`config.mk`:
```
export PLATFORM = asap7
export DESIGN_NAME = btn_sw_reader
export DESIGN_NICKNAME = d
export VERILOG_FILES = /design/src/rtl/btn_pkg.sv /design/src/rtl/btn_debounce.sv /design/src/rtl/btn_sw_reader.sv
export SDC_FILE = /design/constraint.sdc
export NUM_CORES = 1
export LEC_CHECK = 0
export ABC_AREA = 1
export BUFFER_PORTS_ARGS = -buffer_cell BUFx2_ASAP7_75t_R
export CAP_MARGIN = 25
export CORE_MARGIN = 2.5
export CORE_UTILIZATION = 40
export CORNER = BC
export CTS_CLUSTER_DIAMETER = 10
export DETAILED_ROUTE_END_ITERATION = 8
export HOLD_SLACK_MARGIN = 5.0
export SLEW_MARGIN = 30
export SYNTH_ARGS = -nofsm -noshare
export SYNTH_HDL_FRONTEND = slang
export SYNTH_SLANG_ARGS = --single-unit
```
`constraint.sdc`:
```
# times in ps, capacitances in fF
create_clock -name clk_i -period 460 [get_ports clk_i]
set_input_delay 23 -clock clk_i [delete_from_list [all_inputs] [get_ports clk_i]]
set_output_delay 23 -clock clk_i [all_outputs]
set_load 1 [all_outputs]
```
`src/rtl/btn_pkg.sv`:
```
// -----------------------------------------------------------------------------
// btn_pkg
// Shared definitions for the push-button / DIP-switch reader.
//   btn_evt_e     : encoding of event_type_o (press, release, long press;
//                   2'b11 is reserved and never produced)
//   ms_tick_count : terminal count of the 1 ms prescaler for a clock given
//                   in MHz (the prescaler counts 0..terminal inclusive)
// -----------------------------------------------------------------------------
package btn_pkg;

  typedef enum logic [1:0] {
    BTN_EVT_PRESS   = 2'b00,
    BTN_EVT_RELEASE = 2'b01,
    BTN_EVT_LONG    = 2'b10
  } btn_evt_e;

  function automatic int unsigned ms_tick_count(input int unsigned clk_in_mhz);
    return clk_in_mhz * 1000 - 1;
  endfunction

endpackage

```
`src/rtl/btn_debounce.sv`:
```
// -----------------------------------------------------------------------------
// btn_debounce
// One input channel of the button/switch reader: two-flop synchroniser,
// polarity normalisation, tick-based debounce counter, accepted level and
// registered one-cycle edge pulses. With BTN_LONG_PRESS_EN defined it also
// keeps a saturating hold counter and emits a single long-press pulse per
// press; without it long_o is constant 0 and LONG_PRESS_MS has no effect.
//
// Ports
//   clk_i     : system clock
//   rst_i     : synchronous reset, active-high
//   tick_i    : shared 1 ms tick, one cycle wide
//   raw_i     : raw asynchronous pin
//   stable_o  : debounced level, 1 = pressed
//   press_o   : one-cycle pulse in the cycle stable_o rises
//   release_o : one-cycle pulse in the cycle stable_o falls
//   long_o    : one-cycle pulse when the hold time is reached
// -----------------------------------------------------------------------------
module btn_debounce
  import btn_pkg::*;
#(
  parameter logic        INPUT_POLARITY = 1'b0,
  parameter int unsigned DEBOUNCE_MS    = 10,
  parameter int unsigned LONG_PRESS_MS  = 1000
) (
  input  logic clk_i,
  input  logic rst_i,
  input  logic tick_i,
  input  logic raw_i,
  output logic stable_o,
  output logic press_o,
  output logic release_o,
  output logic long_o
);

  localparam int unsigned CNT_W = $clog2(DEBOUNCE_MS + 1);

  logic             sync1_q;
  logic             sync2_q;
  logic             sync_n;
  logic [CNT_W-1:0] cnt_q;

  // Synchroniser flops come out of reset at the released pin level so that
  // leaving reset never looks like a press.
  always_ff @(posedge clk_i) begin
    if (rst_i) begin
      sync1_q <= ~INPUT_POLARITY;
      sync2_q <= ~INPUT_POLARITY;
    end else begin
      sync1_q <= raw_i;
      sync2_q <= sync1_q;
    end
  end

  // 1 = pressed, whatever the electrical polarity of the pin.
  assign sync_n = sync2_q ^ ~INPUT_POLARITY;

  // A changed level is accepted only after DEBOUNCE_MS consecutive ticks of
  // disagreement; any single cycle of agreement restarts the count, which
  // is what swallows contact bounce.
  always_ff @(posedge clk_i) begin
    if (rst_i) begin
      cnt_q     <= '0;
      stable_o  <= 1'b0;
      press_o   <= 1'b0;
      release_o <= 1'b0;
    end else begin
      press_o   <= 1'b0;
      release_o <= 1'b0;
      if (sync_n == stable_o) begin
        cnt_q <= '0;
      end else if (tick_i) begin
        if (cnt_q == CNT_W'(DEBOUNCE_MS - 1)) begin
          cnt_q     <= '0;
          stable_o  <= sync_n;
          press_o   <= sync_n;
          release_o <= ~sync_n;
        end else begin
          cnt_q <= cnt_q + CNT_W'(1);
        end
      end
    end
  end

`ifdef BTN_LONG_PRESS_EN
  localparam int unsigned HOLD_W = $clog2(LONG_PRESS_MS + 1);

  logic [HOLD_W-1:0] hold_q;

  // Hold counter saturates at LONG_PRESS_MS, so the pulse on the increment
  // that reaches it can only happen once until the button is released.
  always_ff @(posedge clk_i) begin
    if (rst_i) begin
      hold_q <= '0;
      long_o <= 1'b0;
    end else if (!stable_o) begin
      hold_q <= '0;
      long_o <= 1'b0;
    end else begin
      long_o <= 1'b0;
      if (tick_i && (hold_q != HOLD_W'(LONG_PRESS_MS))) begin
        hold_q <= hold_q + HOLD_W'(1);
        long_o <= (hold_q == HOLD_W'(LONG_PRESS_MS - 1));
      end
    end
  end
`else
  // No long-press detection in this build; the parameter is referenced only
  // so that it remains a legal but ignored setting.
  assign long_o = 1'b0 && (LONG_PRESS_MS != 0);
`endif

endmodule

```
`src/rtl/btn_sw_reader.sv`:
```
// -----------------------------------------------------------------------------
// btn_sw_reader
// Reads NUM_INPUTS raw button/switch pins: synchronises and debounces each
// one on a shared 1 ms tick, publishes debounced levels and edge pulses, and
// queues press / release / long-press events into a valid/ready stream.
// Optional long-press detection is enabled by defining BTN_LONG_PRESS_EN.
//
// Ports
//   clk_i         : system clock
//   rst_i         : synchronous reset, active-high
//   btn_raw_i     : raw asynchronous pins
//   btn_state_o   : debounced levels, 1 = pressed
//   press_o       : one-cycle pulse per accepted press
//   release_o     : one-cycle pulse per accepted release
//   event_valid_o : event word available
//   event_ready_i : consumer accepts the event word
//   event_idx_o   : input index of the event
//   event_type_o  : 00 press, 01 release, 10 long press
//   overflow_o    : sticky, an event was dropped on a full pending bit
//   ovf_clr_i     : clears overflow_o
// -----------------------------------------------------------------------------
module btn_sw_reader
  import btn_pkg::*;
#(
  parameter int unsigned CLK_IN_MHZ     = 100,
  parameter int unsigned NUM_INPUTS     = 8,
  parameter logic        INPUT_POLARITY = 1'b0,
  parameter int unsigned DEBOUNCE_MS    = 10,
  parameter int unsigned LONG_PRESS_MS  = 1000,
  localparam int unsigned IDX_W = (NUM_INPUTS > 1) ? $clog2(NUM_INPUTS) : 1
) (
  input  logic                  clk_i,
  input  logic                  rst_i,
  input  logic [NUM_INPUTS-1:0] btn_raw_i,
  output logic [NUM_INPUTS-1:0] btn_state_o,
  output logic [NUM_INPUTS-1:0] press_o,
  output logic [NUM_INPUTS-1:0] release_o,
  output logic                  event_valid_o,
  input  logic                  event_ready_i,
  output logic [IDX_W-1:0]      event_idx_o,
  output logic [1:0]            event_type_o,
  output logic                  overflow_o,
  input  logic                  ovf_clr_i
);

  localparam int unsigned TICK_TC = ms_tick_count(CLK_IN_MHZ);
  localparam int unsigned PRE_W   = (TICK_TC > 0) ? $clog2(TICK_TC + 1) : 1;

  logic [PRE_W-1:0]      presc_q;
  logic                  tick;
  logic [NUM_INPUTS-1:0] long_pulse;

  logic [NUM_INPUTS-1:0] pend_press;
  logic [NUM_INPUTS-1:0] pend_rel;
  logic [NUM_INPUTS-1:0] pend_long;

  logic                  load_en;
  logic                  any_pend;
  logic [IDX_W-1:0]      sel_idx;
  logic [1:0]            sel_type;
  logic [NUM_INPUTS-1:0] sel_onehot;
  logic [NUM_INPUTS-1:0] clr_press;
  logic [NUM_INPUTS-1:0] clr_rel;
  logic [NUM_INPUTS-1:0] clr_long;
  logic [NUM_INPUTS-1:0] ovf_hit;

  // Free-running 1 ms prescaler; tick is its terminal count.
  assign tick = (presc_q == PRE_W'(TICK_TC));

  always_ff @(posedge clk_i) begin
    if (rst_i) begin
      presc_q <= '0;
    end else if (tick) begin
      presc_q <= '0;
    end else begin
      presc_q <= presc_q + PRE_W'(1);
    end
  end

  for (genvar gi = 0; gi < NUM_INPUTS; gi++) begin : g_in
    btn_debounce #(
      .INPUT_POLARITY (INPUT_POLARITY),
      .DEBOUNCE_MS    (DEBOUNCE_MS),
      .LONG_PRESS_MS  (LONG_PRESS_MS)
    ) u_db (
      .clk_i     (clk_i),
      .rst_i     (rst_i),
      .tick_i    (tick),
      .raw_i     (btn_raw_i[gi]),
      .stable_o  (btn_state_o[gi]),
      .press_o   (press_o[gi]),
      .release_o (release_o[gi]),
      .long_o    (long_pulse[gi])
    );
  end

  // The output register may take a new word when it is empty or when the
  // current word is being accepted this cycle, giving back-to-back events.
  assign load_en = !event_valid_o || event_ready_i;

  // Priority pick: the loop walks downwards so the lowest pending index is
  // the last writer. Within one index press beats long beats release.
  always_comb begin
    any_pend   = 1'b0;
    sel_idx    = '0;
    sel_type   = BTN_EVT_PRESS;
    sel_onehot = '0;
    for (int i = int'(NUM_INPUTS) - 1; i >= 0; i--) begin
      if (pend_press[i] || pend_long[i] || pend_rel[i]) begin
        any_pend      = 1'b1;
        sel_idx       = IDX_W'(i);
        sel_onehot    = '0;
        sel_onehot[i] = 1'b1;
        if (pend_press[i]) begin
          sel_type = BTN_EVT_PRESS;
        end else if (pend_long[i]) begin
          sel_type = BTN_EVT_LONG;
        end else begin
          sel_type = BTN_EVT_RELEASE;
        end
      end
    end
  end

  assign clr_press = (load_en && (sel_type == BTN_EVT_PRESS))   ? sel_onehot : '0;
  assign clr_long  = (load_en && (sel_type == BTN_EVT_LONG))    ? sel_onehot : '0;
  assign clr_rel   = (load_en && (sel_type == BTN_EVT_RELEASE)) ? sel_onehot : '0;

  // A pulse landing on a bit that is still set and not leaving this cycle
  // has nowhere to go and is lost.
  assign ovf_hit = (press_o    & pend_press & ~clr_press)
                 | (release_o  & pend_rel   & ~clr_rel)
                 | (long_pulse & pend_long  & ~clr_long);

  // Pending set: the loaded bit clears, a new pulse sets. A pulse on the bit
  // being loaded in the same cycle therefore keeps it set for a second event.
  always_ff @(posedge clk_i) begin
    if (rst_i) begin
      pend_press <= '0;
      pend_rel   <= '0;
      pend_long  <= '0;
    end else begin
      pend_press <= (pend_press & ~clr_press) | press_o;
      pend_rel   <= (pend_rel   & ~clr_rel)   | release_o;
      pend_long  <= (pend_long  & ~clr_long)  | long_pulse;
    end
  end

  // Event word register; contents only move when load_en allows, so the
  // word is frozen while the consumer stalls.
  always_ff @(posedge clk_i) begin
    if (rst_i) begin
      event_valid_o <= 1'b0;
      event_idx_o   <= '0;
      event_type_o  <= 2'b00;
    end else if (load_en) begin
      event_valid_o <= any_pend;
      if (any_pend) begin
        event_idx_o  <= sel_idx;
        event_type_o <= sel_type;
      end
    end
  end

  // Sticky overflow flag; a fresh overflow outranks a clear request.
  always_ff @(posedge clk_i) begin
    if (rst_i) begin
      overflow_o <= 1'b0;
    end else if (|ovf_hit) begin
      overflow_o <= 1'b1;
    end else if (ovf_clr_i) begin
      overflow_o <= 1'b0;
    end
  end

endmodule

```
`asap7_excerpts/config.mk`:
```
# Some lines of asap7/config.mk
# A value set with ?= is a default, which the design's own settings replace.
export DONT_USE_CELLS          = *x1p*_ASAP7* *xp*_ASAP7*
export DONT_USE_CELLS          += SDF* ICG*
export PLACE_DENSITY ?= 0.60
export MIN_ROUTING_LAYER       ?= M2
export MIN_CLK_ROUTING_LAYER   ?= M4
export MAX_ROUTING_LAYER       ?= M7
```
`asap7_excerpts/tech.lef`:
```
# Some lines of asap7/lef/asap7_tech_1x_201209.lef
LAYER M1
  TYPE ROUTING ;
  DIRECTION VERTICAL ;
  PITCH 0.036 ;
  WIDTH 0.018 ;
END M1
LAYER M2
  TYPE ROUTING ;
  DIRECTION HORIZONTAL ;
  WIDTH 0.018 ;
  PITCH 0.045 0.036 ;
END M2
LAYER M3
  TYPE ROUTING ;
  DIRECTION VERTICAL ;
  PITCH 0.036 ;
  WIDTH 0.018 ;
END M3
LAYER M4
  TYPE ROUTING ;
  DIRECTION HORIZONTAL ;
  PITCH 0.048 ;
  WIDTH 0.024 ;
END M4
LAYER M5
  TYPE ROUTING ;
  DIRECTION VERTICAL ;
  PITCH 0.048 ;
  WIDTH 0.024 ;
END M5
LAYER M6
  TYPE ROUTING ;
  DIRECTION HORIZONTAL ;
  PITCH 0.064 ;
  WIDTH 0.032 ;
END M6
LAYER M7
  TYPE ROUTING ;
  DIRECTION VERTICAL ;
  PITCH 0.064 ;
  WIDTH 0.032 ;
  TYPE ROUTING ;
  DIRECTION VERTICAL ;
END M7
# Some lines of asap7/lef/asap7sc7p5t_28_R_1x_220121a.lef
SITE asap7sc7p5t
  CLASS CORE ;
  SIZE 0.054 BY 0.270 ;
END asap7sc7p5t
```
`asap7_excerpts/setRC.tcl`:
```
# Some lines of asap7/setRC.tcl
# kohm/um and fF/um, for estimates until the routed wires are extracted.
set_layer_rc -layer M2 -resistance 4.62311E-02 -capacitance 1.84542E-01
set_layer_rc -layer M3 -resistance 3.63251E-02 -capacitance 1.53955E-01
set_layer_rc -layer M4 -resistance 2.03083E-02 -capacitance 1.89434E-01
set_layer_rc -layer M5 -resistance 1.93005E-02 -capacitance 1.71593E-01
set_layer_rc -layer M6 -resistance 1.18619E-02 -capacitance 1.76146E-01
set_layer_rc -layer M7 -resistance 1.25311E-02 -capacitance 1.47030E-01
set_wire_rc -signal -resistance 3.23151E-02 -capacitance 1.73323E-01
set_wire_rc -clock -resistance 5.13971E-02 -capacitance 1.44549E-01
```
`asap7_excerpts/cells.lib`:
```
/* Excerpt of the cell library that the flow read, with its values unchanged. It holds, for a
   selection of cell families, the type with the most total area after synthesis of the first run.
   It also covers part of the worst setup path after synthesis of the first run. Delay tables are
   given for some arcs of that path. All files have the units and conditions of the first.
   Everything else is left out. */
/* asap7/lib/NLDM/asap7sc7p5t_INVBUF_RVT_FF_nldm_220122.lib.gz */
library (asap7sc7p5t_INVBUF_RVT_FF_nldm_211120) {
  delay_model : table_lookup;
  capacitive_load_unit (1,ff);
  leakage_power_unit : "1pW";
  time_unit : "1ps";
  voltage_unit : "1V";
  nom_temperature : 0;
  nom_voltage : 0.77;
  operating_conditions (PVT_0P77V_0C) {
    process : 1;
    temperature : 0;
    voltage : 0.77;
  }
  cell (INVx1_ASAP7_75t_R) {
    area : 0.04374;
    leakage_power () {
      value : 32.6162;
    }
    pin (Y) {
      direction : output;
      function : "!A";
      max_capacitance : 46.08;
    }
    pin (A) {
      direction : input;
      capacitance : 0.683716;
    }
  }
}
/* asap7/lib/NLDM/asap7sc7p5t_OA_RVT_FF_nldm_211120.lib.gz */
library (asap7sc7p5t_OA_RVT_FF_nldm_211120) {
  cell (OA21x2_ASAP7_75t_R) {
    area : 0.10206;
    leakage_power () {
      value : 118.393;
    }
    pin (Y) {
      direction : output;
      function : "(A1 * B) + (A2 * B)";
      max_capacitance : 92.16;
    }
    pin (A1) {
      direction : input;
      capacitance : 0.618357;
    }
    pin (A2) {
      direction : input;
      capacitance : 0.64849;
    }
    pin (B) {
      direction : input;
      capacitance : 0.636321;
    }
  }
}
/* asap7/lib/NLDM/asap7sc7p5t_SIMPLE_RVT_FF_nldm_211120.lib.gz */
library (asap7sc7p5t_SIMPLE_RVT_FF_nldm_250407) {
  lu_table_template (delay_template_7x7) {
    variable_1 : input_net_transition;
    variable_2 : total_output_net_capacitance;
  }
  cell (AND3x1_ASAP7_75t_R) {
    area : 0.08748;
    cell_leakage_power : 64.4823;
    leakage_power () {
      value : 64.4823;
    }
    pin (Y) {
      direction : output;
      function : "(A * B * C)";
      max_capacitance : 46.08;
      timing () {
        related_pin : "A";
        timing_sense : positive_unate;
        timing_type : combinational;
        cell_rise (delay_template_7x7) {
          index_1 ("5, 10, 20, 40, 80, 160, 320");
          index_2 ("0.72, 1.44, 2.88, 5.76, 11.52, 23.04, 46.08");
          values ( \
            "16.0344, 18.6404, 23.0903, 31.0843, 46.3355, 76.5464, 136.823", \
            "17.3127, 19.9042, 24.3472, 32.3537, 47.6155, 77.8285, 138.107", \
            "19.8466, 22.4517, 26.9087, 34.9106, 50.1874, 80.3965, 140.697", \
            "23.2598, 25.891, 30.4629, 38.6268, 53.9673, 84.1819, 144.492", \
            "28.0943, 30.7526, 35.2763, 43.4149, 58.9087, 89.3045, 149.595", \
            "34.8629, 37.6854, 42.2992, 50.426, 65.7889, 96.2693, 156.899", \
            "44.3464, 47.5245, 52.4611, 60.7998, 76.2058, 106.644, 167.15" \
          );
        }
      }
    }
    pin (A) {
      direction : input;
      capacitance : 0.653322;
    }
    pin (B) {
      direction : input;
      capacitance : 0.612447;
    }
    pin (C) {
      direction : input;
      capacitance : 0.645417;
    }
  }
  cell (NAND2x1_ASAP7_75t_R) {
    area : 0.08748;
    cell_leakage_power : 73.0228;
    leakage_power () {
      value : 73.0228;
    }
    pin (Y) {
      direction : output;
      function : "(!A) + (!B)";
      max_capacitance : 46.08;
    }
    pin (A) {
      direction : input;
      capacitance : 1.07898;
    }
    pin (B) {
      direction : input;
      capacitance : 1.08055;
    }
  }
  cell (NOR2x2_ASAP7_75t_R) {
    area : 0.1458;
    pin (Y) {
      direction : output;
      function : "(!A * !B)";
      max_capacitance : 92.16;
      timing () {
        related_pin : "A";
        timing_sense : negative_unate;
        timing_type : combinational;
        cell_rise (delay_template_7x7) {
          index_1 ("5, 10, 20, 40, 80, 160, 320");
          index_2 ("1.44, 2.88, 5.76, 11.52, 23.04, 46.08, 92.16");
          values ( \
            "6.8297, 8.7579, 12.5229, 19.9704, 34.7929, 64.4084, 123.62", \
            "8.0315, 10.0268, 13.8147, 21.2859, 36.1249, 65.7731, 124.969", \
            "9.58337, 11.9701, 16.1739, 23.7155, 38.6001, 68.2467, 127.481", \
            "11.6661, 14.6001, 19.6314, 28.2149, 43.3857, 73.1102, 132.35", \
            "14.1402, 18.0453, 24.4266, 34.8936, 52.2971, 82.6742, 142.055", \
            "16.9904, 22.2108, 30.758, 44.065, 65.2626, 100.323, 161.283", \
            "20.6604, 27.5909, 38.731, 56.3035, 83.4551, 126.25, 196.536" \
          );
        }
      }
    }
    pin (A) {
      direction : input;
      capacitance : 2.10831;
    }
    pin (B) {
      direction : input;
      capacitance : 2.22658;
    }
  }
}
/* asap7/lib/NLDM/asap7sc7p5t_SEQ_RVT_FF_nldm_220123.lib */
library (asap7sc7p5t_SEQ_RVT_FF_nldm_220123) {
  cell (DFFHQNx1_ASAP7_75t_R) {
    area : 0.2916;
    leakage_power () {
      value : 150.698;
    }
    pin (QN) {
      direction : output;
      function : "IQN";
      max_capacitance : 46.08;
    }
    pin (CLK) {
      direction : input;
      capacitance : 0.52201;
    }
    pin (D) {
      direction : input;
      capacitance : 0.62135;
    }
    ff (IQN,IQNN) {
      clocked_on : "CLK";
      next_state : "!D";
    }
  }
}
```
# Yosys cells after proc, flatten, opt, wreduce, memory -nomap -nowiden
# Index checks and enable logic that the tools add are counted.
[totals]
regBits = 120
latchBits = 0
mem_bits_rw = 0
rom_bits = 0
mem_count = 0
[classes]
shifts = 0
n_mux = 61
bitwise = 38
n_mul = 0
eq_ne = 19
n_reduce_logical = 50
n_div = 0
n_lt_le_gt_ge = 0
add_sub_neg = 9
[op_table]
columns = ["op", "count"]
rows = [
  ["$mux 8", 11],
  ["$and 8x8->8", 7],
  ["$mux 2", 24],
  ["$add 4x1->4 const B", 8],
  ["$eq 4x4->1 const B", 8],
  ["$mux 4", 8],
  ["$reduce_or 4->1", 8],
  ["$not 1->1", 25],
  ["$mux 3", 8],
  ["$not 8->8", 3],
  ["$or 8x8->8", 3],
  ["$reduce_and 3->1", 8],
  ["$reduce_or 2->1", 9],
  ["$add 17x1->17 const B", 1],
  ["$eq 17x17->1 const B", 1],
  ["$logic_or 1x1->1", 17],
  ["$mux 1", 10],
  ["$eq 1x1->1", 8],
  ["$reduce_or 8->1", 1],
  ["$logic_and 1x1->1", 3],
  ["$eq 2x1->1 const B", 1],
  ["$eq 2x2->1 const B", 1],
  ["$logic_not 2->1", 1],
  ["$reduce_and 2->1", 1],
  ["other kinds (2)", 2],
]

# Logic depth before layout (Yosys ltp)
# Gate-level depths: netlist of the first run.
[logic_depth]
word_depth = 18
ltp_mapped = 16

# Modules after synthesis
# Synthesis of the first run repeated with hierarchy kept, for this count alone.
[hier_totals]
cells_unflattened = 788
area_unflattened_um2 = 98.371
[by_module_without_submodules]
columns = ["module", "area_each_um2", "instances", "cells_each"]
rows = [
  ["btn_debounce", 6.736, 8, 50],
  ["btn_sw_reader", 44.484, 1, 388],
]

# Worst setup path before layout of the first run
# No wires, ideal clock.
[synth_timing]
path_type = "flip-flop to flip-flop"
startpoint = "reg presc_q[0]"
endpoint = "reg presc_q[16]"
t_required_ps = 444.6
arrival_ps = 227.4
synth_period_minus_slack_ps = 242.7
path_stages_with_launch = 15
slack_ps = 217.3
path_cell_list = "DFFHQNx1 > NOR2x2 > AND2x4 > NAND2x2 > NOR2x2 > AND3x4 > NAND2x2 > NOR2x2 > AND3x1 > INVx2 > NOR2x2 > AND3x4 > NAND2x2 > XOR2x1 > NOR2x1"
[synth_between]
elab_chain_cells = 2
word_cells_on_any_way = 3
cone_classes = "1 x add/sub; 1 x eq/ne; 1 x reduce/logical"
[synth_rtl]
columns = ["item", "line", "rtl"]
rows = [
  ["from (decl)", "btn_sw_reader.sv:49", "logic [PRE_W-1:0] presc_q;"],
  ["from (signal assigned)", "btn_sw_reader.sv:76", "presc_q <= presc_q + PRE_W'(1);"],
  ["parallel branches: the longest is 2 deep, another holds $add 17x1->17", "--", ""],
]
# Several ways; the timed one is not identified.
# A chain may end at the register's enable or synchronous reset.

# Worst setup path after layout of the first run
[layout_timing]
startpoint = "reg presc_q[4]"
endpoint = "reg g_in[7].u_db.cnt_q[2]"
[layout_between]
elab_chain_cells = 1
[layout_rtl]
columns = ["item", "line", "rtl"]
rows = [
  ["$eq 17x17->1", "btn_sw_reader.sv:68", "assign tick = (presc_q == PRE_W'(TICK_TC));"],
  ["to (signal assigned)", "btn_debounce.sv:79", "cnt_q <= cnt_q + CNT_W'(1);"],
  ["to (decl)", "btn_debounce.sv:41", "logic [CNT_W-1:0] cnt_q;"],
]
# No other way between the ends.

# Cells and area after synthesis of the first run, for the excerpt's cell types
[synth_cell_usage]
columns = ["cell", "count", "area_um2"]
rows = [
  ["DFFHQNx1", 120, 34.992],
  ["INVx1", 143, 6.255],
  ["OA21x2", 55, 5.613],
  ["AND3x1", 63, 5.511],
  ["NAND2x1", 61, 5.336],
  ["NOR2x2", 4, 0.583],
  ["types not in the excerpt (23)", 249, 25.048],
  ["all cells", 695, 83.339],
]

# Slew, load and delay along the worst setup path after synthesis of the first run
# No wires, ideal clock.
[synth_path_start]
path_type = "flip-flop to flip-flop"
launch_clock_arrival_ps = 0.0
[synth_path_arcs]
columns = ["cell", "pins", "edge_in_out", "input_slew_ps", "load_cap_fF", "arc_delay_ps", "out_arrival_ps"]
rows = [
  ["DFFHQNx1", "CLK to QN", "rise to fall", 0.0, 3.73, 42.7, 42.7],
  ["NOR2x2", "A to Y", "fall to rise", 28.7, 2.43, 12.3, 55.0],
  ["AND2x4", "A to Y", "rise to rise", 15.6, 2.90, 16.1, 71.1],
  ["NAND2x2", "B to Y", "rise to fall", 8.5, 4.64, 9.6, 80.7],
  ["NOR2x2", "B to Y", "fall to rise", 14.8, 2.95, 10.9, 91.5],
  ["AND3x4", "A to Y", "rise to rise", 15.5, 2.90, 21.8, 113.3],
  ["NAND2x2", "B to Y", "rise to fall", 10.5, 3.90, 9.4, 122.7],
  ["NOR2x2", "B to Y", "fall to rise", 14.0, 2.52, 10.0, 132.7],
  ["AND3x1", "A to Y", "rise to rise", 14.6, 1.32, 20.6, 153.3],
  ["INVx2", "A to Y", "rise to fall", 12.7, 3.90, 9.6, 162.9],
  ["NOR2x2", "B to Y", "fall to rise", 12.3, 2.33, 9.3, 172.2],
  ["AND3x4", "A to Y", "rise to rise", 14.0, 3.32, 21.8, 194.0],
  ["NAND2x2", "B to Y", "rise to fall", 11.1, 2.32, 7.7, 201.7],
  ["XOR2x1", "A to Y", "fall to fall", 10.7, 1.10, 18.2, 219.9],
  ["NOR2x1", "B to Y", "fall to rise", 12.6, 0.62, 7.5, 227.4],
]
[synth_path_end]
arrival_ps = 227.4
t_required_ps = 444.6
slack_ps = 217.3

==> results.txt, run 1 <==
Crit path arrival time = 325 ps
Nets = 757
worst-case reg-to-reg path depth = 8
vias post-DR = 5624
Synth Flop Type = DFFHQNx1
most frequent cells in the layout = INVx1, DFFHQNx1, BUFx2
Pwr per Cell Area = 9330 mW/mm^2
chip height = 19.4 um
total negative slack = 0 ps
Reg2Reg Launch Point = presc_q[4]
max incr delay on CP = 48 ps
sequential area share after synthesis = 0.420
Syn Nets = 707
Initial DRT Pass Iterations = 3
leading area contributor after synthesis = DFFHQNx1
clk slew on worst S/H paths = 11 ps
Yosys reg bits = 120
Worst Hold End = overflow_o
GPL Wtd Cong = 0.554
Worst-Skew Late Latency = 61 ps
reg2reg setup slack = 185 ps
Die Area = 378 sq um
total track usage = 0.0506
Async SR Flop Fraction = 0
Final ANT Viol Nets = 0
Buf/Inv on CP = 2
Synth Area per Inst = 0.120 sq um
LEAKAGE = 61.5 nW
Fmax achieved = 3640 MHz
share of post-route cells with drive strength above 1 = 0.280
most common cell after layout, fill and taps aside = INVx1
critical path startpoint category = register
worst setup path category = register to register
pin count of the biggest net entering global routing = 27
worst path required time = 510 ps
First DRT Iteration DRCs = 85
clock buffer count from CTS = 17
setup ws final = 185 ps
DP HPWL = 1220 um
critical path fanouts, max = 14
Yosys Warn Count = 1
Final Hold Viols = 0
max-slew violation count = 0
CTS H-tree depth = 4
wirelength, routed = 1570 um
grt ovf = 0
Vias/cell = 6.54
ANT cells = 0
Unique masters post-synth = 29
FILL cells = 1034
Place WS = 183 ps
Num Clock Sinks = 120
Synth Cell Area = 83.3 sq um
worst min-delay path class = input port to register
min Tclk post-route = 275 ps
DR WL/cell = 1.83 um
hold path startpoint = ovf_clr_i
CP max-delay cell = AND3x1
Layout Utilization = 0.465
Core Box Area = 202 sq um
Yosys top cell area share = 0.420
DRC Markers = 0
Mapped Cells = 695
Top Family by Delay on Critical Path = simple AND/OR/NAND/NOR gates
Port-buffer cells = 42
Root Driver = BUFx4
Synth area leaders = DFFHQNx1, INVx1, OA21x2, AND3x1, NAND2x1
CP Cell Sequence = INVx1, AND4x1, AND5x1, AND3x1, INVx1, OR2x2, OAI21x1, AND3x1
total of max-cap violations = 0
Die W = 19.4 um
CTS tree = done
fin crit share = 0.597
first-pass GRT wire length = 2540 um
synthesis-to-layout area growth = 12.4%
outcome = finished, final reports clean
postcts setup bufs = 0
CP Capture Type = register
worst vdd ir = 3.11 mV
Final setup viols = 0
Slew @ Worst Pin = 132 ps
Clock Skew = 4.25 ps
row cnt = 52
Hold Path Stages = 7
Max clock buf depth = 2
r2r endpoint = g_in[7].u_db.cnt_q[2]
Starting Density = 0.413
RSZ-0062 raised after global routing = no
Max-slew headroom = 0.587
vias in the first global route = 5367
I/O pins = 43
==> logic make-up (layout without fill, tap and decap cells) <==
kind of cell,count (synthesis),in the layout,synth area share
and+or+nand+nor,231,231,0.260
buffers and inverters,182,243,0.111
AOI/OAI and AO/OA,161,161,0.208
DFF,120,120,0.420
xor gates and xnor gates,1,1,0.00210
==> Yosys cell counts, types with 12 or more instances <==
library cell    n
INVx1         143
DFFHQNx1      120
AND3x1         63
NAND2x1        61
OA21x2         55
AOI21x1        37
BUFx2          36
AO21x1         33
NOR2x1         29
AND2x2         22
OA211x2        13
OAI21x1        12
OR2x2          12
==> power by group <==
| group | internal (mW) | leakage (nW) | switching (mW) |
|---|---|---|---|
| clock | 0.298 | 4.69 | 0.153 |
| sequential | 0.397 | 19.3 | 0.00249 |
| combinational | 0.0118 | 37.5 | 0.0111 |
==> metrics by stage <==
| step | power [mW] | instances | hold WS, ps | cell area, sq um |
|---|---|---|---|---|
| finish | 0.874 | 860 | 12.0 | 93.7 |
| global route | 0.892 | 860 | 9.98 | 93.7 |
| CTS | 0.878 | 860 | 10.1 | 93.7 |
| detailed placement | 0.430 | 804 | 30.7 | 86.7 |
| global placement | 0.429 | 804 | 30.6 | 86.7 |
| floorplan | 0.426 | 695 | 27.6 | 83.3 |
==> per-layer routing <==
layer  global-route usage  routed length (um)  vias up
M7                      0                   0        -
M6                      0                   0        0
M5                 0.0148                  43        0
M4                 0.0148                  80       48
M3                  0.110                 821      210
M2                  0.104                 628     3022
M1                      -                   -     2344
==> sequential cells by signal, summed over array words and instances, names as in the netlist <==
register / count
g_in.u_db.press_o: 8
pend_long: 8
event_type_o: 2
g_in.u_db.cnt_q: 32
g_in.u_db.sync2_q: 8
presc_q: 17
pend_press: 8
overflow_o: 1
pend_rel: 8
event_idx_o: 3
event_valid_o: 1
g_in.u_db.stable_o: 8
g_in.u_db.release_o: 8
g_in.u_db.sync1_q: 8
==> what timing repair did <==
action / CTS / global route
resized for setup: 0 / 0
endpoints found under the hold margin: 12 / 0
hold buffers: 26 / 0
==> area by class of cell <==
type,instances,area (sq um),area share
Inverter,144,6.31,0.0674
Clock buffer,30,5.13,0.0548
Multi-Input combinational cell,393,39.1,0.418
Tap cell,104,3.03,0.0324
Sequential cell,120,35.0,0.373
Timing Repair Buffer,69,5.10,0.0545
==> tightest hold or removal path: cells and delay by family <==
family,cells,cell delay [ps]
buffers and inverters,2,14
AND/OR/NAND/NOR,2,15
AO/OA/AOI/OAI,3,29
==> how the worst max path moves through the flow <==
stage | start | end | slack [ps] | depth (start not counted)
2_1_floorplan | presc_q[0] | presc_q[16] | 217 | 14
3_3_place_gp | presc_q[4] | g_in[7].u_db.cnt_q[2] | 188 | 8
3_5_place_dp | presc_q[4] | g_in[7].u_db.cnt_q[2] | 183 | 8
4_1_cts | presc_q[4] | g_in[7].u_db.cnt_q[2] | 185 | 8
5_1_grt | presc_q[4] | g_in[7].u_db.cnt_q[2] | 175 | 8
6_report | presc_q[4] | g_in[7].u_db.cnt_q[2] | 185 | 8
(Power assumes the default switching activity.)
==> run 2: changes to the inputs <==
==> constraint.sdc (replaced) <==
# times in ps, capacitances in fF
create_clock -name clk_i -period 260 [get_ports clk_i]
set_input_delay 13 -clock clk_i [delete_from_list [all_inputs] [get_ports clk_i]]
set_output_delay 13 -clock clk_i [all_outputs]
set_load 1 [all_outputs]
==> results.txt, run 2 (same netlist as run 1, synthesis figures left out) <==
outcome = finished, final reports clean
post-route insts no fill = 897 (+4.3%)
ANT cells = 0 (unchanged)
Buf/Inv on CP = 1 (-1)
total power = 1.59 mW (+82%)
Most flops, register = g_in.u_db.cnt_q
chip height = 19.4 um (unchanged)
DP HPWL = 1240 um (+1.2%)
CTS H-tree depth = 4 (unchanged)
cts repair resizes = 0 (unchanged)
GPL Wtd Cong = 0.546 (-1.5%)
Port-buffer cells = 42 (unchanged)
Hold Path Stages = 8 (+1)
critical path startpoint category = register
First DRT Iteration DRCs = 78 (-8.2%)
Clock Skew = 4.74 ps (+0.493 ps)
Slew @ Worst Pin = 95.0 ps (-37.2 ps)
clock buffer count from CTS = 17 (unchanged)
Final Hold Viols = 0 (unchanged)
Core Box Area = 202 sq um (unchanged)
Starting Density = 0.413 (unchanged)
worst min-delay path class = input port to register
pin count of the biggest net entering global routing = 25 (-7.4%)
vias in the first global route = 5542 (+3.3%)
DRC Markers = 0 (unchanged)
Final Cell Area = 97.1 sq um (+3.6%)
Final setup viols = 0 (unchanged)
worst-case reg-to-reg path depth = 14 (+6)
Crit path arrival time = 302 ps (-23 ps)
most common cell after layout, fill and taps aside = INVx1
grt ovf = 0 (unchanged)
vias post-DR = 5658 (+0.60%)
max incr delay on CP = 47 ps (about the same)
CTS tree = done
Register Area = 35.0 sq um (unchanged)
Die W = 19.4 um (unchanged)
Max clock buf depth = 2 (unchanged)
M3 Use GR = 0.115 (+0.00457)
Largest register FFs = 32 (unchanged)
hold slack final = 10.5 ps (-1.50 ps)
most frequent cells in the layout = INVx1, DFFHQNx1, BUFx2
share of post-route cells with drive strength above 1 = 0.314 (+0.0336)
dpl cell area = 88.6 sq um (+2.3%)
Die Area = 378 sq um (unchanged)
Top Family by Delay on Critical Path = simple AND/OR/NAND/NOR gates
Num Clock Sinks = 120 (unchanged)
Reg2Reg Launch Point = presc_q[0]
synthesis-to-layout area growth = 16.5%
first-pass GRT wire length = 2570 um (+1.2%)
max-slew violation count = 0 (unchanged)
FILL cells = 1042 (+0.77%)
Max-slew headroom = 0.703 (+0.116)
Vias/cell = 6.31 (-3.5%)
worst setup path category = register to register
Worst-Skew Late Latency = 63 ps (about the same)
min Tclk post-route = 249 ps (-25.5 ps)
total of max-cap violations = 0 (unchanged)
Initial DRT Pass Iterations = 2 (-1)
M4 usage = 0.0183 (+0.00346)
worst path required time = 313 ps (-198 ps)
Root Driver = BUFx4
GRT busiest layer = M3
row cnt = 52 (unchanged)
CP max-delay cell = DFFHQNx1
DR WL/cell = 1.76 um (-3.9%)
wirelength, routed = 1580 um (+0.25%)
hold path startpoint = ovf_clr_i
worst vdd ir = 6.18 mV (+99%)
RSZ-0062 raised after global routing = no
Final ANT Viol Nets = 0 (unchanged)
total negative slack = 0 ps (unchanged)
M2 usage = 0.101 (-0.00247)
Pwr per Cell Area = 16300 mW/mm^2 (+75%)
clk slew on worst S/H paths = 12 ps (+2 ps)
r2r endpoint = presc_q[16]
dpl cells = 827 (+2.9%)
CP Capture Type = register
Worst Hold End = overflow_o
CP dominant cell by count = NOR2x2
CP Cell Sequence = NOR2x2, AND2x4, NAND2x2, NOR2x2, AND3x4, NAND2x2, NOR2x2, AND3x1, INVx2, NOR2x2, AND3x4, NAND2x2, XOR2x1, NOR2x1
total track usage = 0.0510 (+0.000387)
Nets = 792 (+4.6%)
biggest regs = g_in.u_db.cnt_q: 32 flops, presc_q: 17 flops
I/O pins = 43 (unchanged)
LEAKAGE = 65.5 nW (+6.5%)
critical path fanouts, max = 4 (-10)
reg2reg setup slack = 11 ps (-174 ps)
Fmax achieved = 4010 MHz (+10%)
fin crit share = 0.959 (+0.361)
area occupied by multi-input gates = 39.1 sq um (unchanged)
==> run 2: cell count changes in the layout (fill, tap and decap cells not counted) <==
cell	change
BUFx2	+5
BUFx3	+24
BUFx4f	-2
CKINVDCx5p33	+1
INVx3	+3
INVx5	+4
INVx6	+2
==> run 2: metal layers <==
| layer | up-vias | wire length [um] |
|---|---|---|
| M4 | 39 | 82 |
| M3 | 192 | 859 |
| M7 | - | 0 |
| M5 | 0 | 25 |
| M2 | 3011 | 610 |
| M1 | 2416 | - |
| M6 | 0 | 0 |
==> run 2: area by class of cell <==
class,instances,share of cell area
timing repair buffer,104,0.0824
inverter,144,0.0650
tap,104,0.0312
clock inverter,10,0.0122
multi-input combinational,393,0.403
clock buffer,22,0.0459
sequential,120,0.360
==> run 2: what timing repair did <==
item	4_1_cts	5_1_grt
setup endpoints to repair	0	3
setup buffers	0	1
hold endpoints to repair	25	0
hold buffers	37	0
==> run 2: worst max path at each step <==
| stage | startpoint | end | depth (start not counted) |
|---|---|---|---|
| final | presc_q[0] | presc_q[16] | 14 |
| after global routing | presc_q[0] | presc_q[16] | 14 |
| after CTS | pend_rel[5] | overflow_o | 13 |
| after detailed placement | pend_rel[6] | pend_press[4] | 11 |
| after global placement | pend_rel[6] | pend_press[4] | 11 |
| after floorplan | presc_q[0] | presc_q[16] | 14 |
==> run 2: report_power, final <==
| part | switching, mW | internal [mW] | total [mW] |
|---|---|---|---|
| combinational | 0.0211 | 0.0253 | 0.0465 |
| clock | 0.328 | 0.507 | 0.834 |
| sequential | 0.00444 | 0.702 | 0.706 |
==> run 2: worst reg2reg max path: stages, from the launching register on <==
cell and delay (ps):
DFFHQNx1 47, NOR2x2 14, AND2x4 17, NAND2x2 10, NOR2x2 12, AND3x4 22
NAND2x2 10, NOR2x2 11, AND3x1 21, INVx2 10, NOR2x2 10, AND3x4 22
NAND2x2 8, XOR2x1 19, NOR2x1 8
==> run 2: through the flow <==
| step | util | worst slack, ps |
|---|---|---|
| after floorplan | - | 17.3 |
| after detailed placement | 0.439 | 7.65 |
| after CTS | 0.481 | 6.34 |
| after global routing | 0.481 | 0.562 |
| final | 0.481 | 10.7 |
| after global placement | 0.439 | 7.54 |
==> run 3: changes to the inputs <==
--- a/config.mk
+++ b/config.mk
@@ -9,7 +9,7 @@
 export BUFFER_PORTS_ARGS = -buffer_cell BUFx2_ASAP7_75t_R
 export CAP_MARGIN = 25
 export CORE_MARGIN = 2.5
-export CORE_UTILIZATION = 40
+export CORE_UTILIZATION = 30
 export CORNER = BC
 export CTS_CLUSTER_DIAMETER = 10
 export DETAILED_ROUTE_END_ITERATION = 8
==> results.txt, run 3 (same netlist as run 1, synthesis figures left out) <==
outcome = finished, final reports clean
cts repair resizes = 0 (unchanged)
First DRT Iteration DRCs = 98 (+26%)
CP dominant cell by count = AOI21x1
synthesis-to-layout area growth = 17.9%
I/O pins = 43 (unchanged)
ANT cells = 0 (unchanged)
Worst-Skew Late Latency = 62 ps (about the same)
LEAKAGE = 66.5 nW (+1.6%)
CP Capture Type = register
total power = 1.66 mW (+4.4%)
crit path launch = pend_long[5]
Clock Skew = 3.73 ps (-1.02 ps)
worst vdd ir = 5.21 mV (-16%)
GPL Wtd Cong = 0.554 (+1.6%)
worst min-delay path class = input port to register
total track usage = 0.0423 (-0.00869)
CTS H-tree depth = 4 (unchanged)
FILL cells = 1274 (+22%)
total of max-cap violations = 0 (unchanged)
dpl cell area = 89.3 sq um (+0.76%)
dpl cells = 844 (+2.1%)
Reg2Reg Launch Point = pend_long[5]
Die Area = 469 sq um (+24%)
Final ANT Viol Nets = 0 (unchanged)
setup ws final = 12.7 ps (+1.94 ps)
worst path required time = 307 ps (-5 ps)
Final Cell Area = 98.3 sq um (+1.2%)
pin count of the biggest net entering global routing = 25 (unchanged)
Num Clock Sinks = 120 (unchanged)
vias post-DR = 5610 (-0.85%)
Starting Density = 0.310 (-0.103)
Most flops, register = g_in.u_db.cnt_q
Slew @ Worst Pin = 102 ps (+7.09 ps)
Max clock buf depth = 2 (unchanged)
DRC Markers = 0 (unchanged)
Top Family by Delay on Critical Path = compound AO/OA/AOI/OAI gates
Port-buffer cells = 42 (unchanged)
hold path startpoint = rst_i
max incr delay on CP = 46 ps (about the same)
Layout Utilization = 0.366 (-0.116)
hold slack final = 5.54 ps (-4.98 ps)
wirelength, routed = 1610 um (+2.1%)
DR WL/cell = 1.76 um (+0.19%)
Crit path arrival time = 295 ps (-7 ps)
row cnt = 60 (+15%)
critical path startpoint category = register
max-slew violation count = 0 (unchanged)
Pwr per Cell Area = 16900 mW/mm^2 (+3.2%)
worst setup path category = register to register
CP max-delay cell = DFFHQNx1
Final setup viols = 0 (unchanged)
critical path fanouts, max = 5 (+1)
fin crit share = 0.951 (-0.00746)
Nets = 793 (+0.13%)
post-route insts no fill = 914 (+1.9%)
total negative slack = 0 ps (unchanged)
Core Box Area = 269 sq um (+33%)
first-pass GRT wire length = 2590 um (+0.97%)
chip height = 21.7 um (+11%)
CTS tree = done
clk slew on worst S/H paths = 12 ps (about the same)
Fmax achieved = 4040 MHz (+0.78%)
Place WS = 9.48 ps (+1.83 ps)
DP HPWL = 1250 um (+0.65%)
Initial DRT Pass Iterations = 4 (+2)
min Tclk post-route = 247 ps (-1.94 ps)
Buf/Inv on CP = 2 (+1)
Die W = 21.7 um (+11%)
CP Cell Sequence = AND2x2, INVx1, AOI21x1, AOI21x1, AOI21x1, AOI21x1, AOI21x1, NAND2x1, AOI21x1, BUFx3, AOI21x1, NOR2x1, NAND2x1, NOR2x1, AOI21x1
Final Hold Viols = 0 (unchanged)
share of post-route cells with drive strength above 1 = 0.315 (+0.000864)
RSZ-0062 raised after global routing = no
biggest regs = g_in.u_db.cnt_q: 32 flops, presc_q: 17 flops
Largest register FFs = 32 (unchanged)
Max-slew headroom = 0.681 (-0.0222)
most frequent cells in the layout = INVx1, DFFHQNx1, BUFx2
clock buffer count from CTS = 17 (unchanged)
Vias/cell = 6.14 (-2.7%)
grt ovf = 0 (unchanged)
most common cell after layout, fill and taps aside = INVx1
vias in the first global route = 5168 (-6.7%)
Root Driver = BUFx4
run 3: cell types whose count changed in the layout (fill, tap and decap cells not counted):
| cell | change |
|---|---|
| BUFx24 | +1 |
| BUFx6f | +2 |
| BUFx2 | -2 |
| INVx6 | -1 |
| BUFx12 | +1 |
run 3: metal layers:
| layer | track usage | part of all wire | wire length, um | vias to the layer above |
|---|---|---|---|---|
| M4 | 0.0150 | 0.054 | 87 | 34 |
| M5 | 0.0126 | 0.024 | 39 | 0 |
| M2 | 0.0961 | 0.44 | 706 | 2966 |
| M7 | 0 | 0 | 0 | - |
| M3 | 0.0821 | 0.48 | 778 | 191 |
| M6 | 0 | 0 | 0 | 0 |
| M1 | - | - | - | 2419 |
run 3: repair_timing:
item / in CTS / in global routing
setup buffers: 0 / 2
hold endpoints to repair: 27 / 0
setup endpoints to repair: 0 / 1
hold buffers: 36 / 0
run 3: tightest hold or removal path: cells and delay by family:
family / cells / cell delay [ps]
AO/OA/AOI/OAI: 1 / 10
buffers and inverters: 3 / 50
run 3: cell type report:
type | instances | area (sq um) | share of cell area
sequential | 120 | 35.0 | 0.356
clock inverter | 9 | 1.06 | 0.0108
clock buffer | 23 | 5.06 | 0.0515
tap | 120 | 3.50 | 0.0356
multi-input combinational | 393 | 39.1 | 0.398
timing repair buffer | 105 | 8.22 | 0.0837
inverter | 144 | 6.31 | 0.0642
run 3: path summary, 6_finish.rpt:
kind,to,slack (ps),cells past startpoint
setup / recovery,overflow_o,13,15
hold / removal,pend_press[6],6,4
setup reg to reg,overflow_o,13,15
hold reg to reg,g_in[5].u_db.sync2_q,29,1
run 3: where the power goes:
group	total, mW	switching, mW	internal (mW)	leakage (nW)
sequential	0.706	0.00432	0.702	19.3
combinational	0.0461	0.0211	0.0250	41.7
clock	0.905	0.329	0.575	5.56
total	1.66	0.355	1.30	66.5
